$ cat config.mk
export PLATFORM = asap7
export DESIGN_NAME = vector_point_reader
export DESIGN_NICKNAME = d
export VERILOG_FILES = /design/src/rtl/vector_point_reader.sv
export SDC_FILE = /design/constraint.sdc
export NUM_CORES = 1
export LEC_CHECK = 0
export BUFFER_PORTS_ARGS = -buffer_cell BUFx2_ASAP7_75t_R
export CAP_MARGIN = 20
export CORE_ASPECT_RATIO = 1.75
export CORE_MARGIN = 0.5
export CORE_UTILIZATION = 45
export CORNER = WC
export DETAILED_ROUTE_END_ITERATION = 12
export GPL_TIMING_DRIVEN = 0
export PLACE_DENSITY = 0.81
export SYNTH_ARGS = -nofsm -noshare
export SYNTH_HDL_FRONTEND = slang
export SYNTH_SLANG_ARGS = --single-unit
$ cat constraint.sdc
# times in ps, capacitances in fF
create_clock -name clk -period 519 [get_ports clk]
set_input_delay 103.8 -clock clk [delete_from_list [all_inputs] [get_ports clk]]
set_output_delay 103.8 -clock clk [all_outputs]
set_load 2 [all_outputs]
$ cat src/rtl/vector_point_reader.sv
// vector_point_reader: walks a point frame buffer and drives X/Y DACs plus beam blanking.
// Optional macro VECTOR_SLEW_EN adds a SLEW state that ramps x_ch/y_ch by one LSB per clock.
module vector_point_reader #(
   parameter int ADDRESSWIDTH = 16,
   parameter int DATAWIDTH    = 18,
   parameter int OUT_WIDTH    = 8,
   parameter int CEASE_CYCLES = 64,
   parameter int MAX_POINTS   = 1000
) (
   input  logic                    clk,
   input  logic                    rst,
   input  logic                    go,
   output logic                    halt,
   output logic [ADDRESSWIDTH-1:0] addr,
   input  logic [DATAWIDTH-1:0]    data_in,
   output logic [OUT_WIDTH-1:0]    x_ch,
   output logic [OUT_WIDTH-1:0]    y_ch,
   output logic                    blank,
   output logic                    busy
);
   localparam int HOLD_N = (CEASE_CYCLES == 0) ? 1 : CEASE_CYCLES;
   localparam int CW = $clog2(HOLD_N) + 1;
   localparam logic [CW-1:0] HOLD_LAST = CW'(HOLD_N - 1);
   localparam logic [ADDRESSWIDTH-1:0] LAST_ADDR = ADDRESSWIDTH'(MAX_POINTS - 1);

`ifdef VECTOR_SLEW_EN
   typedef enum logic [2:0] {IDLE, FETCH, WAIT, HOLD, DONE, SLEW} state_t;
`else
   typedef enum logic [2:0] {IDLE, FETCH, WAIT, HOLD, DONE} state_t;
`endif

   state_t state, state_n;
   logic [CW-1:0] cnt;
   logic eof, hold_end;
   logic [OUT_WIDTH-1:0] dx, dy;

   assign eof      = data_in[17];
   assign dx       = OUT_WIDTH'(data_in[15:8]);
   assign dy       = OUT_WIDTH'(data_in[7:0]);
   assign hold_end = (cnt == HOLD_LAST);
   assign halt     = (state == DONE);
   assign busy     = (state != IDLE);

`ifdef VECTOR_SLEW_EN
   logic [OUT_WIDTH-1:0] tx, ty, sx, sy;
   assign sx = (x_ch < tx) ? x_ch + 1'b1 : (x_ch > tx) ? x_ch - 1'b1 : x_ch;
   assign sy = (y_ch < ty) ? y_ch + 1'b1 : (y_ch > ty) ? y_ch - 1'b1 : y_ch;
`endif

   // state register
   always_ff @(posedge clk or posedge rst) begin
      if (rst) state <= IDLE;
      else     state <= state_n;
   end

   // next-state decode; the frame runs to completion regardless of go once started
   always_comb begin
      state_n = state;
      case (state)
         IDLE:  if (go) state_n = FETCH;
         FETCH: state_n = WAIT;
`ifdef VECTOR_SLEW_EN
         WAIT:  state_n = eof ? DONE : (x_ch == dx && y_ch == dy) ? HOLD : SLEW;
         SLEW:  if (sx == tx && sy == ty) state_n = HOLD;
`else
         WAIT:  state_n = eof ? DONE : HOLD;
`endif
         HOLD:  if (hold_end) state_n = (addr == LAST_ADDR) ? DONE : FETCH;
         DONE:  state_n = IDLE;
         default: state_n = IDLE;
      endcase
   end

   // datapath: point load, hold counting, address advance; entering DONE rewinds and blanks
   always_ff @(posedge clk or posedge rst) begin
      if (rst) begin
         addr  <= '0;
         x_ch  <= '0;
         y_ch  <= '0;
         blank <= 1'b1;
         cnt   <= '0;
`ifdef VECTOR_SLEW_EN
         tx    <= '0;
         ty    <= '0;
`endif
      end else begin
         case (state)
            WAIT: if (!eof) begin
               blank <= data_in[16];
`ifdef VECTOR_SLEW_EN
               tx    <= dx;
               ty    <= dy;
`else
               x_ch  <= dx;
               y_ch  <= dy;
`endif
            end
`ifdef VECTOR_SLEW_EN
            SLEW: begin
               x_ch <= sx;
               y_ch <= sy;
            end
`endif
            HOLD: begin
               cnt <= hold_end ? '0 : cnt + 1'b1;
               if (hold_end && addr != LAST_ADDR) addr <= addr + 1'b1;
            end
            default: ;
         endcase
         if (state_n == DONE) begin
            addr  <= '0;
            blank <= 1'b1;
         end
      end
   end
endmodule
# After elaboration in Yosys (flattened, before gate mapping)
# Cells that the tools add are included.
dict set report op_classes {
  n_bitwise 1
  n_reduce_logical 9
  addsub 2
  n_eq_ne 9
  mux 12
}
# operator n
set op_table {}
lappend op_table {{16-bit 2-to-1 mux} 3}
lappend op_table {{16-bit by 1-bit adder with 16-bit output, second input constant} 1}
lappend op_table {{16-bit by 10-bit equality test with 1-bit output, second input constant} 1}
lappend op_table {{16-bit by 10-bit inequality test with 1-bit output, second input constant} 1}
lappend op_table {{3-bit 2-to-1 mux} 4}
lappend op_table {{3-bit one-hot mux with 4 select lines} 1}
lappend op_table {{7-bit by 1-bit adder with 7-bit output, second input constant} 1}
lappend op_table {{7-bit by 6-bit equality test with 1-bit output, second input constant} 1}
lappend op_table {{7-bit 2-to-1 mux} 1}
lappend op_table {{3-bit by 2-bit equality test with 1-bit output, second input constant} 2}
lappend op_table {{3-bit equality test, second input constant} 2}
lappend op_table {{2-bit AND reduction} 3}
lappend op_table {{2-bit nonzero test} 3}
lappend op_table {{3-bit by 1-bit equality test with 1-bit output, second input constant} 1}
lappend op_table {{3-bit logical NOT} 1}
lappend op_table {{1-bit 2-to-1 mux} 3}
lappend op_table {{3-bit nonzero test} 1}
lappend op_table {{2-bit by 1-bit inequality test with 1-bit output, second input constant} 1}
lappend op_table {{1-bit logical AND} 1}
lappend op_table {{1-bit NOT} 1}
dict set report word_totals {
  output_inout_bits 35
  inputBits 21
  elab_cells 39
  register_bits 43
}

# Logic depth before layout (Yosys ltp)
# Gate-level depths: netlist of run 1.
dict set report logic_depth {
  word_depth 7
  mapped_depth 8
}

# Worst setup path before layout of run 1
# No wires, ideal clock.
dict set report synth_timing {
  path_kind {register to register}
  from {register cnt[0]}
  to {register addr[0]}
  t_arrival_ps 474.4
  period_less_slack_ps 484.9
  required_ps 508.4
  path_stages_with_launch 8
  slack_ps 34.1
  n_path_buf 2
  path_cell_list {DFFASRHQNx1 OR3x1 OR5x1 OR5x1 AND2x4 BUFx12f OA211x2 BUFx6f}
}
dict set report synth_between {
  elab_chain_len 6
}
# element line
set synth_rtl {}
lappend synth_rtl {{start: declaration} 33} ;# logic [CW-1:0] cnt;
lappend synth_rtl {{start signal: assignment} 105} ;# cnt <= hold_end ? '0 : cnt + 1'b1;
lappend synth_rtl {{7-bit by 6-bit equality test with 1-bit output (*)} 40} ;# assign hold_end = (cnt == HOLD_LAST);
lappend synth_rtl {{3-bit 2-to-1 mux} 68} ;# HOLD: if (hold_end) state_n = (addr == LAST_ADDR) ? DONE : FETCH;
lappend synth_rtl {{3-bit one-hot mux with 4 select lines} 59} ;# case (state)
lappend synth_rtl {{3-bit equality test} 110} ;# if (state_n == DONE) begin
lappend synth_rtl {{2-bit nonzero test (no line)} n/a}
lappend synth_rtl {{2-bit AND reduction (no line)} n/a}
lappend synth_rtl {{end signal: assignment} 106} ;# if (hold_end && addr != LAST_ADDR) addr <= addr + 1'b1;
lappend synth_rtl {{end: declaration} 14} ;# output logic [ADDRESSWIDTH-1:0] addr,
# Every way passes the cells marked *; elsewhere a longest branch is shown, timed or not.
# A chain may end at the register's enable or synchronous reset.

# Final worst setup path of run 1
dict set report layout_timing {
  from {register addr[6]}
  to {register addr[5]}
}
dict set report layout_between {
  elab_chain_len 7
}
# element line
set layout_rtl {}
lappend layout_rtl {{16-bit by 10-bit equality test with 1-bit output} 68}
lappend layout_rtl {{3-bit 2-to-1 mux (2 in a row)} 68}
lappend layout_rtl {{3-bit one-hot mux with 4 select lines} 59}
lappend layout_rtl {{3-bit equality test} 110}
lappend layout_rtl {{2-bit nonzero test (no line)} n/a}
lappend layout_rtl {{2-bit AND reduction (no line)} n/a}
# Parallel ways exist; a longest one is shown, timed or not.

==> reports/results.md, run 1 <==
| Metric | Value | Unit |
| --- | --- | --- |
| Hpwl dp | 488 | µm |
| GRT Util Overall | 8.65 | % |
| Most common cell on crit path | BUFx2_ASAP7_75t_R | - |
| Setup clock skew after layout | 5.06 | ps |
| Transition time at the pin with the least slew margin | 183 | ps |
| Kind of start point of the critical path | flip-flop | - |
| Core area | 73.5 | µm² |
| Result of the run | finished clean | - |
| Fill cells | 409 | - |
| Worst-path cell with the longest stage delay | DFFASRHQNx1_ASAP7_75t_R | - |
| Sequential element share of the synthesized area | 48.0 | % |
| Multi-input gate area | 13.8 | µm² |
| Area enclosed by the die boundary | 94.5 | µm² |
| Slew HR | 43.0 | % |
| Die span in x | 7.57 | µm |
| Number of cells produced by synthesis | 237 | - |
| Maximum vdd drop | 1.68 | mV |
| Routed length per instance | 1.41 | µm |
| Arrival time worst endpoint | 559 | ps |
| Total number of nets in the final design | 367 | - |
| Classification of the worst setup path | flip-flop to flip-flop | - |
| Highest-count cells in the layout ignoring fill and taps | 67 x BUFx2_ASAP7_75t_R, 43 x DFFASRHQNx1_ASAP7_75t_R, 43 x TIEHIx1_ASAP7_75t_R, 41 x INVx1_ASAP7_75t_R, 23 x OR2x2_ASAP7_75t_R | - |
| Area added between synthesis and finish | 28.9 | % |
| Data required time of the worst path | 573 | ps |
| Most common cell after layout, fill and taps aside | BUFx2_ASAP7_75t_R | - |
| Setup repair after global routing missed its margin | false | - |
| Kind of end point of the critical path | flip-flop | - |
| Total CTS buffers | 5 | - |
| Gp weighted congestion | 0.519 | - |
| Vias per Instance | 5.51 | - |
| Critical Path Max Stage Delay | 123 | ps |
| Maximum number of pins on one net before global-route repair | 18 | - |
| Die Y-Extent | 12.5 | µm |
| Port-buffer cells | 55 | - |
| Detailed-router iteration count before antenna repair | 2 | - |
| Syn Area/Cell | 0.143 | µm² |
| Number of pins with negative max-slew slack in the final report | 0 | - |
| Ant diodes | 0 | - |
| First-pass GRT wire length | 1030 | µm |
| CTS-repair resized insts | 0 | - |
| Class of the most critical hold timing path | primary input to async pin | - |
| Area of the mapped netlist | 33.9 | µm² |
| Vias after detailed routing | 2375 | - |
| Post-synthesis sequential element count | 43 | - |
| Row count | 42 | - |
| Period Utilization, post-route | 97.4 | % |
| CTS H-tree lvls | 2 | - |
| Clock-pin transition on the worst setup and hold timing paths | 37 | ps |
| Standby leakage power | 488 | nW |
| Max-cap violation count | 0 | - |
| Remaining antenna violation count | 0 | - |
| Number of placed I/O pins | 56 | - |
| Maximum count of clock buffers along a single path | 2 | - |
| Clock tree from TritonCTS | done | - |
| Total congestion overflow after global routing | 0 | - |
| DRC violations left | 0 | - |
| Clock latency on the worst-skew pair | 82 | ps |
| Highest achievable clock rate | 1980 | MHz |
| Count of endpoints failing hold in the final timing report | 0 | - |
| Post-route total power | 0.264 | mW |
| Initial core utilization | 46.2 | % |
| Worst path bufs/invs | 2 | - |
| Total wirelength of the detailed-routed design | 609 | µm |
| Reg area | 16.3 | µm² |
| Min Clock Period, post-route | 506 | ps |
| Number of distinct library cells after synthesis | 28 | - |
| Sink Count | 43 | - |
| Final total negative setup slack | 0 | ps |
| Final count of negative-setup-slack endpoints | 0 | - |
| Cell family contributing the most delay on the critical path | simple AND/OR/NAND/NOR gates | - |
| Layout cell share with drive strength beyond 1 | 42.7 | % |
| Cell-by-cell trace of the critical path | OR4x1 -> NOR2x1 -> AO211x2 -> BUFx2 -> OA211x2 -> BUFx2 | - |
| Power density over the cells | 6030 | nW/µm² |
| Crit path max fanout | 10 | - |
| Number of warnings printed during yosys synthesis | 1 | - |
| Clock Tree Root | BUFx4_ASAP7_75t_R | - |
| Number of violations reported at the end of detailed-routing iteration 0 | 26 | - |
| Vias in the first global route | 2350 | - |
synthesized netlist by cell type:
master,n,area [µm²]
BUFx3_ASAP7_75t_R,2,0.175
AOI21x1_ASAP7_75t_R,3,0.350
OR4x1_ASAP7_75t_R,6,0.612
AND2x4_ASAP7_75t_R,1,0.146
TIEHIx1_ASAP7_75t_R,1,0.0437
AND3x1_ASAP7_75t_R,7,0.612
AND2x2_ASAP7_75t_R,4,0.350
INVx1_ASAP7_75t_R,42,1.84
XNOR2x2_ASAP7_75t_R,2,0.321
XOR2x2_ASAP7_75t_R,3,0.481
OA211x2_ASAP7_75t_R,9,1.05
INVx3_ASAP7_75t_R,1,0.0729
AND4x1_ASAP7_75t_R,2,0.204
AO21x1_ASAP7_75t_R,8,0.700
NAND2x1_ASAP7_75t_R,5,0.437
NOR3x1_ASAP7_75t_R,1,0.160
AO211x2_ASAP7_75t_R,1,0.233
OAI21x1_ASAP7_75t_R,7,0.816
DFFASRHQNx1_ASAP7_75t_R,43,16.3
OA21x2_ASAP7_75t_R,18,1.84
OR3x1_ASAP7_75t_R,14,1.22
OR5x1_ASAP7_75t_R,5,0.583
OR2x2_ASAP7_75t_R,23,2.01
BUFx12f_ASAP7_75t_R,1,0.262
BUFx2_ASAP7_75t_R,8,0.583
NOR2x1_ASAP7_75t_R,9,0.787
AOI211x1_ASAP7_75t_R,5,0.875
BUFx6f_ASAP7_75t_R,6,0.875
sequential cells by signal, summed over array words and instances, names as in the netlist:
signal,flops
y_ch,8
addr,16
blank,1
state,3
cnt,7
x_ch,8
kinds of logic after synthesis:
family / count (synthesis) / synth area share (%)
XOR/XNOR: 5 / 2.36
AO/OA/AOI/OAI: 51 / 17.3
AND/OR/NAND/NOR: 77 / 21.0
flip-flops: 43 / 48.0
buffers and inverters: 60 / 11.2
other: 1 / 0.129
final timing paths:
check,start,endpoint,slack (ps),cells after the start
setup / recovery,addr[6],addr[5],13,6
hold / removal,rst,addr[8],35,2
setup reg to reg,addr[6],addr[5],13,6
hold reg to reg,cnt[6],cnt[6],80,1
max in group asynchronous,rst,blank,332,4
min in group clk,data_in[16],blank,68,4
metal layers:
layer  track usage (%)  routed length, µm  vias to the layer above
M5                3.53                 23                        0
M2                16.6                198                     1278
M4                2.25                 53                       26
M1                   -                  -                      943
M6                   0                  0                        0
M3                19.6                334                      128
M7                   0                  0                        -
worst reg2reg max path, stage delays in order (launching register included):
cell and delay [ps]:
DFFASRHQNx1_ASAP7_75t_R 123, OR4x1_ASAP7_75t_R 100, NOR2x1_ASAP7_75t_R 36, AO211x2_ASAP7_75t_R 74
BUFx2_ASAP7_75t_R 66, OA211x2_ASAP7_75t_R 53, BUFx2_ASAP7_75t_R 26
through the flow:
step | area (µm²) | std cells | hold slack [ps] | worst slack [ps] | utilization [%]
6_report | 43.8 | 431 | 35.4 | 13.5 | 59.5
5_1_grt | 43.8 | 431 | 32.0 | 1.03 | 59.5
4_1_cts | 43.5 | 428 | 35.1 | 8.60 | 59.2
3_5_place_dp | 42.7 | 420 | 82.0 | 14.5 | 58.1
3_3_place_gp | 42.2 | 418 | 81.6 | 14.8 | 57.5
2_1_floorplan | 35.8 | 279 | 78.1 | 34.1 | -
final cells by class:
class / count / area share (%)
plain buffers: 17 / 4.33
clock buffers: 7 / 1.80
clock inverters: 1 / 0.200
inverters: 43 / 4.40
multi-input cells: 133 / 31.5
flip-flops and latches: 43 / 37.3
well taps: 84 / 5.60
tie cells: 43 / 4.30
repair buffers: 60 / 10.6
power by group:
| group | switching [mW] | internal [mW] |
|---|---|---|
| Combinational | 0.0511 | 0.0582 |
| Clock | 0.0242 | 0.0222 |
| Sequential | 0.0125 | 0.0952 |
| Total | 0.0878 | 0.176 |
what timing repair did:
action	CTS	global route
hold buffers	0	0
hold endpoints to repair	0	0
setup endpoints to repair	0	5
setup buffers	0	3
Power figures use the tool's default switching activity.
==> inputs of run 2 (changes only) <==
CTS_CLUSTER_SIZE = 10   (was default)
SETUP_SLACK_MARGIN = 50.0   (was default)
==> reports/results.md, run 2 (synthesized netlist as in run 1, its figures left out) <==
| Metric | Value | Unit | vs previous |
| --- | --- | --- | --- |
| Worst Slack Setup Final | 51.1 | ps | +37.6 ps |
| Vias in the first global route | 2383 | - | +1.4% |
| Number of pins with negative max-slew slack in the final report | 0 | - | unchanged |
| CTS H-tree lvls | 2 | - | unchanged |
| Maximum number of pins on one net before global-route repair | 18 | - | unchanged |
| Register bank with the most flops | addr | - |  |
| Maximum count of clock buffers along a single path | 2 | - | unchanged |
| Switching share of power | 33.9 | % | +0.59 points |
| Most common cell after layout, fill and taps aside | BUFx2_ASAP7_75t_R | - |  |
| Sink Count | 43 | - | unchanged |
| Destination of the worst register-to-register timing path | addr[15] | - |  |
| Total number of nets in the final design | 391 | - | +6.5% |
| Area added between synthesis and finish | 34.9 | % |  |
| Crit path max fanout | 8 | - | -2 |
| Class of the most critical hold timing path | primary input to async pin | - |  |
| Power density over the cells | 5750 | nW/µm² | -4.6% |
| Count of non-filler cells in the finished layout | 455 | - | +5.6% |
| Vias per Instance | 5.56 | - | +0.95% |
| Hpwl dp | 480 | µm | -1.7% |
| Number of placed I/O pins | 56 | - | unchanged |
| Registers with the most flip-flops | addr x16, x_ch x8, y_ch x8 | - |  |
| Number of flip-flops under the largest register name | 16 | - | unchanged |
| Remaining antenna violation count | 0 | - | unchanged |
| Maximum vdd drop | 2.31 | mV | +37% |
| Initial core utilization | 46.2 | % | unchanged |
| Combinational cell fraction of total power | 43.9 | % | +2.3 points |
| Kind of end point of the critical path | flip-flop | - |  |
| Transition time at the pin with the least slew margin | 93.7 | ps | -88.8 ps |
| Max-cap violation count | 0 | - | unchanged |
| Arrival time worst endpoint | 522 | ps | -38 ps |
| Result of the run | finished clean | - |  |
| Number of cells in the design after placement | 420 | - | unchanged |
| Highest achievable clock rate | 2140 | MHz | +8.0% |
| Kind of start point of the critical path | flip-flop | - |  |
| Number of violations reported at the end of detailed-routing iteration 0 | 48 | - | +85% |
| Row count | 42 | - | unchanged |
| Placement Cell Area | 42.7 | µm² | +0.21% |
| Slew HR | 70.7 | % | +28 points |
| Classification of the worst setup path | flip-flop to flip-flop | - |  |
| Area enclosed by the die boundary | 94.5 | µm² | unchanged |
| Reg area | 16.3 | µm² | unchanged |
| Detailed-router iteration count before antenna repair | 3 | - | +1 |
| Layout cell share with drive strength beyond 1 | 46.4 | % | +3.7 points |
| Clock tree from TritonCTS | done | - |  |
| Ant diodes | 0 | - | unchanged |
| Worst hold margin | 34.0 | ps | -1.39 ps |
| Total CTS buffers | 5 | - | unchanged |
| Worst Setup Slack post-DPL | 14.6 | ps | +0.158 ps |
| Min Clock Period, post-route | 468 | ps | -37.6 ps |
| Core area | 73.5 | µm² | unchanged |
| Fill cells | 385 | - | -5.9% |
| Count of endpoints failing hold in the final timing report | 0 | - | unchanged |
| R2R Path Start | addr[1] | - |  |
| GRT Util Overall | 8.75 | % | +0.098 points |
| Highest-count cells in the layout ignoring fill and taps | 84 x BUFx2_ASAP7_75t_R, 43 x DFFASRHQNx1_ASAP7_75t_R, 43 x TIEHIx1_ASAP7_75t_R, 41 x INVx1_ASAP7_75t_R, 23 x OR2x2_ASAP7_75t_R | - |  |
| Sequential fraction of design power | 40.6 | % | -0.2 points |
| Post-route standard cell area excluding fillers | 45.8 | µm² | +4.6% |
| Standby leakage power | 539 | nW | +11% |
| Number of cells on the worst reg-to-reg path | 7 | - | +1 |
| Setup repair after global routing missed its margin | true | - |  |
| Gp weighted congestion | 0.514 | - | -1.1% |
| Die span in x | 7.57 | µm | unchanged |
| Slack of the worst reg-to-reg path | 51 | ps | +38 ps |
| Clock power share | 15.5 | % | -2.1 points |
| Port-buffer cells | 55 | - | unchanged |
| Share of the core filled with cells | 62.3 | % | +2.8 points |
| Data required time of the worst path | 573 | ps | about the same |
| Clock-pin transition on the worst setup and hold timing paths | 36 | ps | about the same |
| Total congestion overflow after global routing | 0 | - | unchanged |
| Setup clock skew after layout | 4.95 | ps | -0.110 ps |
| Final count of negative-setup-slack endpoints | 0 | - | unchanged |
| Period Utilization, post-route | 90.2 | % | -7.2 points |
| Final total negative setup slack | 0 | ps | unchanged |
| Routed length per instance | 1.40 | µm | -1.1% |
| Vias after detailed routing | 2531 | - | +6.6% |
| Die Y-Extent | 12.5 | µm | unchanged |
| Clock Tree Root | BUFx4_ASAP7_75t_R | - |  |
| P_int | 0.174 | mW | -1.1% |
| Post-route total power | 0.263 | mW | -0.18% |
| Multi-input gate area | 13.8 | µm² | unchanged |
| Total wirelength of the detailed-routed design | 636 | µm | +4.4% |
| First-pass GRT wire length | 1040 | µm | +0.97% |
| Clock latency on the worst-skew pair | 81 | ps | about the same |
| DRC violations left | 0 | - | unchanged |
| Switching power | 0.0892 | mW | +1.6% |
## run 2: cell types whose count changed in the layout (fill, tap and decap cells not counted), sizes merged
cell,previous run,this run
INV,44,45
BUF,84,107
## run 2: repair_timing
item | in CTS | in global routing
resized for setup | 1 | 1
pin swaps | 5 | 6
setup buffers | 20 | 7
endpoints found under the setup margin | 14 | 12
hold buffers | 0 | 0
hold endpoints to repair | 0 | 0
## run 2: critical path, cell delays in order, from the launching register on
cell,delay (ps)
DFFASRHQNx1_ASAP7_75t_R,109
OR5x1_ASAP7_75t_R,79
BUFx6f_ASAP7_75t_R,38
OR2x2_ASAP7_75t_R,38
BUFx6f_ASAP7_75t_R,31
OR5x1_ASAP7_75t_R,73
OR3x1_ASAP7_75t_R,53
AOI21x1_ASAP7_75t_R,18
## run 2: power by group through the flow
stage	clock network, mW	registers [mW]	logic (mW)
after floorplan	0	0.109	0.0797
after global placement	0	0.110	0.105
after detailed placement	0	0.110	0.107
after CTS	0.0413	0.108	0.110
after global routing	0.0434	0.108	0.122
final	0.0407	0.107	0.116
## run 2: area by class of cell
type,count,area share (%)
Tie cell,43,4.11
Multi-Input combinational cell,133,30.1
Timing Repair Buffer,84,14.6
Inverter,43,4.20
Sequential cell,43,35.6
Tap cell,84,5.35
Clock buffer,6,1.27
Buffer,17,4.43
Clock inverter,2,0.318
## run 2: per-layer routing
| metal | GRT usage, % | up-vias | wire (µm) |
|---|---|---|---|
| M1 | - | 991 | - |
| M2 | 16.7 | 1359 | 202 |
| M3 | 20.0 | 149 | 351 |
| M4 | 2.65 | 32 | 58 |
| M5 | 2.98 | 0 | 22 |
| M6 | 0 | 0 | 0 |
| M7 | 0 | - | 0 |
## run 2: worst max-delay path by stage
stage	depth (start not counted)	to	startpoint	slack, ps
finish	7	addr[15]	addr[1]	51
global route	7	addr[15]	addr[1]	42
CTS	7	addr[0]	cnt[1]	51
detailed placement	6	addr[5]	addr[5]	15
global placement	6	addr[3]	cnt[0]	17
floorplan	7	addr[15]	addr[2]	47
==> inputs of run 3 (changes only) <==
BUFFER_PORTS_ARGS = -buffer_cell BUFx3_ASAP7_75t_R   (was -buffer_cell BUFx2_ASAP7_75t_R)
CORE_ASPECT_RATIO = default   (was 1.75)
SLEW_MARGIN = 20   (was default)
==> reports/results.md, run 3 (synthesized netlist as in run 1, its figures left out) <==
| Metric | Value | Unit | vs previous |
| --- | --- | --- | --- |
| Setup clock skew after layout | 9.05 | ps | +4.10 ps |
| Vias per Instance | 5.83 | - | +4.9% |
| Gp weighted congestion | 0.514 | - | +0.18% |
| Routed length per instance | 1.50 | µm | +7.6% |
| DRC violations left | 0 | - | unchanged |
| Final count of negative-setup-slack endpoints | 0 | - | unchanged |
| Registers with the most flip-flops | addr x16, x_ch x8, y_ch x8 | - |  |
| Vias in the first global route | 2397 | - | +0.59% |
| Sink Count | 43 | - | unchanged |
| Detailed-router iteration count before antenna repair | 3 | - | unchanged |
| Max-cap violation count | 0 | - | unchanged |
| Register bank with the most flops | addr | - |  |
| GRT Util Overall | 9.08 | % | +0.34 points |
| Crit path max fanout | 6 | - | -2 |
| Area added between synthesis and finish | 36.8 | % |  |
| Remaining antenna violation count | 0 | - | unchanged |
| Classification of the worst setup path | flip-flop to flip-flop | - |  |
| M2 layer wirelength in the final routing | 233 | µm | +15% |
| Period Utilization, post-route | 90.8 | % | +0.67 points |
| Slack of the worst reg-to-reg path | 48 | ps | -3 ps |
| Min Clock Period, post-route | 471 | ps | +3.45 ps |
| Worst path bufs/invs | 2 | - | unchanged |
| Result of the run | finished clean | - |  |
| Setup repair after global routing missed its margin | true | - |  |
| Cell-by-cell trace of the critical path | OR5x1 -> BUFx6f -> OR2x2 -> BUFx6f -> OR5x1 -> OR3x1 -> AOI21x1 | - |  |
| Power density over the cells | 5830 | nW/µm² | +1.3% |
| Class of the most critical hold timing path | primary input to async pin | - |  |
| Number of flip-flops under the largest register name | 16 | - | unchanged |
| Core area | 74.6 | µm² | +1.6% |
| Slew HR | 69.8 | % | -0.89 points |
| Number of hold buffers added after CTS | 0 | - | unchanged |
| CTS H-tree lvls | 2 | - | unchanged |
| Data required time of the worst path | 581 | ps | +8 ps |
| Vias after detailed routing | 2578 | - | +1.9% |
| Critical Path Max Stage Delay | 116 | ps | +7 ps |
| M3 wire length | 341 | µm | -2.8% |
| Kind of end point of the critical path | flip-flop | - |  |
| Worst-path cell with the longest stage delay | DFFASRHQNx1_ASAP7_75t_R | - |  |
| Ant diodes | 0 | - | unchanged |
| Total number of nets in the final design | 398 | - | +1.8% |
| Highest achievable clock rate | 2120 | MHz | -0.73% |
| Hpwl dp | 467 | µm | -2.7% |
| Total congestion overflow after global routing | 0 | - | unchanged |
| Standby leakage power | 585 | nW | +8.4% |
| Layout cell share with drive strength beyond 1 | 47.4 | % | +0.99 points |
| Worst hold margin | 27.3 | ps | -6.75 ps |
| Count of endpoints failing hold in the final timing report | 0 | - | unchanged |
| Clock tree from TritonCTS | done | - |  |
| Initial core utilization | 45.5 | % | -0.72 points |
| Post-route total power | 0.271 | mW | +2.8% |
| Die span in x | 9.68 | µm | +28% |
| Area enclosed by the die boundary | 93.8 | µm² | -0.74% |
| Row count | 32 | - | -24% |
| Port-buffer cells | 55 | - | unchanged |
| Maximum vdd drop | 1.86 | mV | -20% |
| Total wirelength of the detailed-routed design | 665 | µm | +4.6% |
| Kind of start point of the critical path | flip-flop | - |  |
| Maximum number of pins on one net before global-route repair | 25 | - | +7 |
| Total CTS buffers | 5 | - | unchanged |
| Cell family contributing the most delay on the critical path | simple AND/OR/NAND/NOR gates | - |  |
| Clock Tree Root | BUFx2_ASAP7_75t_R | - |  |
| Number of violations reported at the end of detailed-routing iteration 0 | 49 | - | +2.1% |
| Maximum count of clock buffers along a single path | 2 | - | unchanged |
| Number of pins with negative max-slew slack in the final report | 0 | - | unchanged |
| Highest-count cells in the layout ignoring fill and taps | 61 x BUFx3_ASAP7_75t_R, 43 x DFFASRHQNx1_ASAP7_75t_R, 43 x TIEHIx1_ASAP7_75t_R, 41 x INVx1_ASAP7_75t_R, 41 x BUFx2_ASAP7_75t_R | - |  |
| Final total negative setup slack | 0 | ps | unchanged |
| Clock-pin transition on the worst setup and hold timing paths | 60 | ps | +24 ps |
| First-pass GRT wire length | 1060 | µm | +1.7% |
| Clock latency on the worst-skew pair | 82 | ps | about the same |
| Most common cell after layout, fill and taps aside | BUFx3_ASAP7_75t_R | - |  |
| Arrival time worst endpoint | 533 | ps | +12 ps |
| Transition time at the pin with the least slew margin | 96.5 | ps | +2.85 ps |
| Die Y-Extent | 9.68 | µm | -22% |
| Detailed-routed wire length on M4 | 79 | µm | +36% |
| Number of placed I/O pins | 56 | - | unchanged |
run 3: repair_timing:
| action | 4_1_cts | 5_1_grt |
|---|---|---|
| setup buffers | 21 | 14 |
| endpoints found under the setup margin | 15 | 12 |
| pin swaps | 5 | 7 |
| resized for setup | 2 | 0 |
run 3: cell type report:
cell class	count	area, µm²
clock inverters	1	0.0875
repair buffers	91	7.90
inverters	43	1.94
tie cells	43	1.88
well taps	64	1.87
flip-flops and latches	43	16.3
multi-input cells	133	13.8
clock buffers	7	0.642
plain buffers	17	2.03
fillers	405	28.2
run 3: path summary, 6_finish.rpt:
path                                  start        to  depth (start not counted)
worst min register to register       cnt[6]    cnt[6]                          1
worst max register to register      addr[1]  addr[15]                          7
worst min-delay path                    rst   x_ch[6]                          2
max in group asynchronous               rst   addr[9]                          3
worst max-delay path                addr[1]  addr[15]                          7
min in group clk                data_in[16]     blank                          4
run 3: per-layer routing:
layer	part of all wire, %	GRT usage, %	vias to the layer above
M7	0	0	-
M6	0	0	0
M5	1.7	2.02	0
M4	12	2.44	24
M3	51	19.5	152
M2	35	20.1	1397
M1	-	-	1005
run 3: worst reg2reg max path, stage delays in order (launching register included):
cell and delay, ps:
DFFASRHQNx1_ASAP7_75t_R 116, OR5x1_ASAP7_75t_R 82, BUFx6f_ASAP7_75t_R 34, OR2x2_ASAP7_75t_R 36
BUFx6f_ASAP7_75t_R 29, OR5x1_ASAP7_75t_R 84, OR3x1_ASAP7_75t_R 53, AOI21x1_ASAP7_75t_R 19
run 3: through the flow:
| step | area (µm²) | instances | setup WS (ps) | util, % |
|---|---|---|---|---|
| final | 46.4 | 442 | 47.6 | 62.2 |
| after global placement | 42.5 | 398 | 20.5 | 57.0 |
| after detailed placement | 42.9 | 399 | 19.6 | 57.4 |
| after CTS | 45.4 | 428 | 48.9 | 60.8 |
| after floorplan | 35.8 | 279 | 46.6 | - |
| after global routing | 46.4 | 442 | 39.7 | 62.2 |
run 3: power breakdown:
part,total [mW],switching [mW],internal [mW]
sequential,0.106,0.0112,0.0949
combinational,0.124,0.0552,0.0682
clock,0.0406,0.0243,0.0163
total,0.271,0.0906,0.179
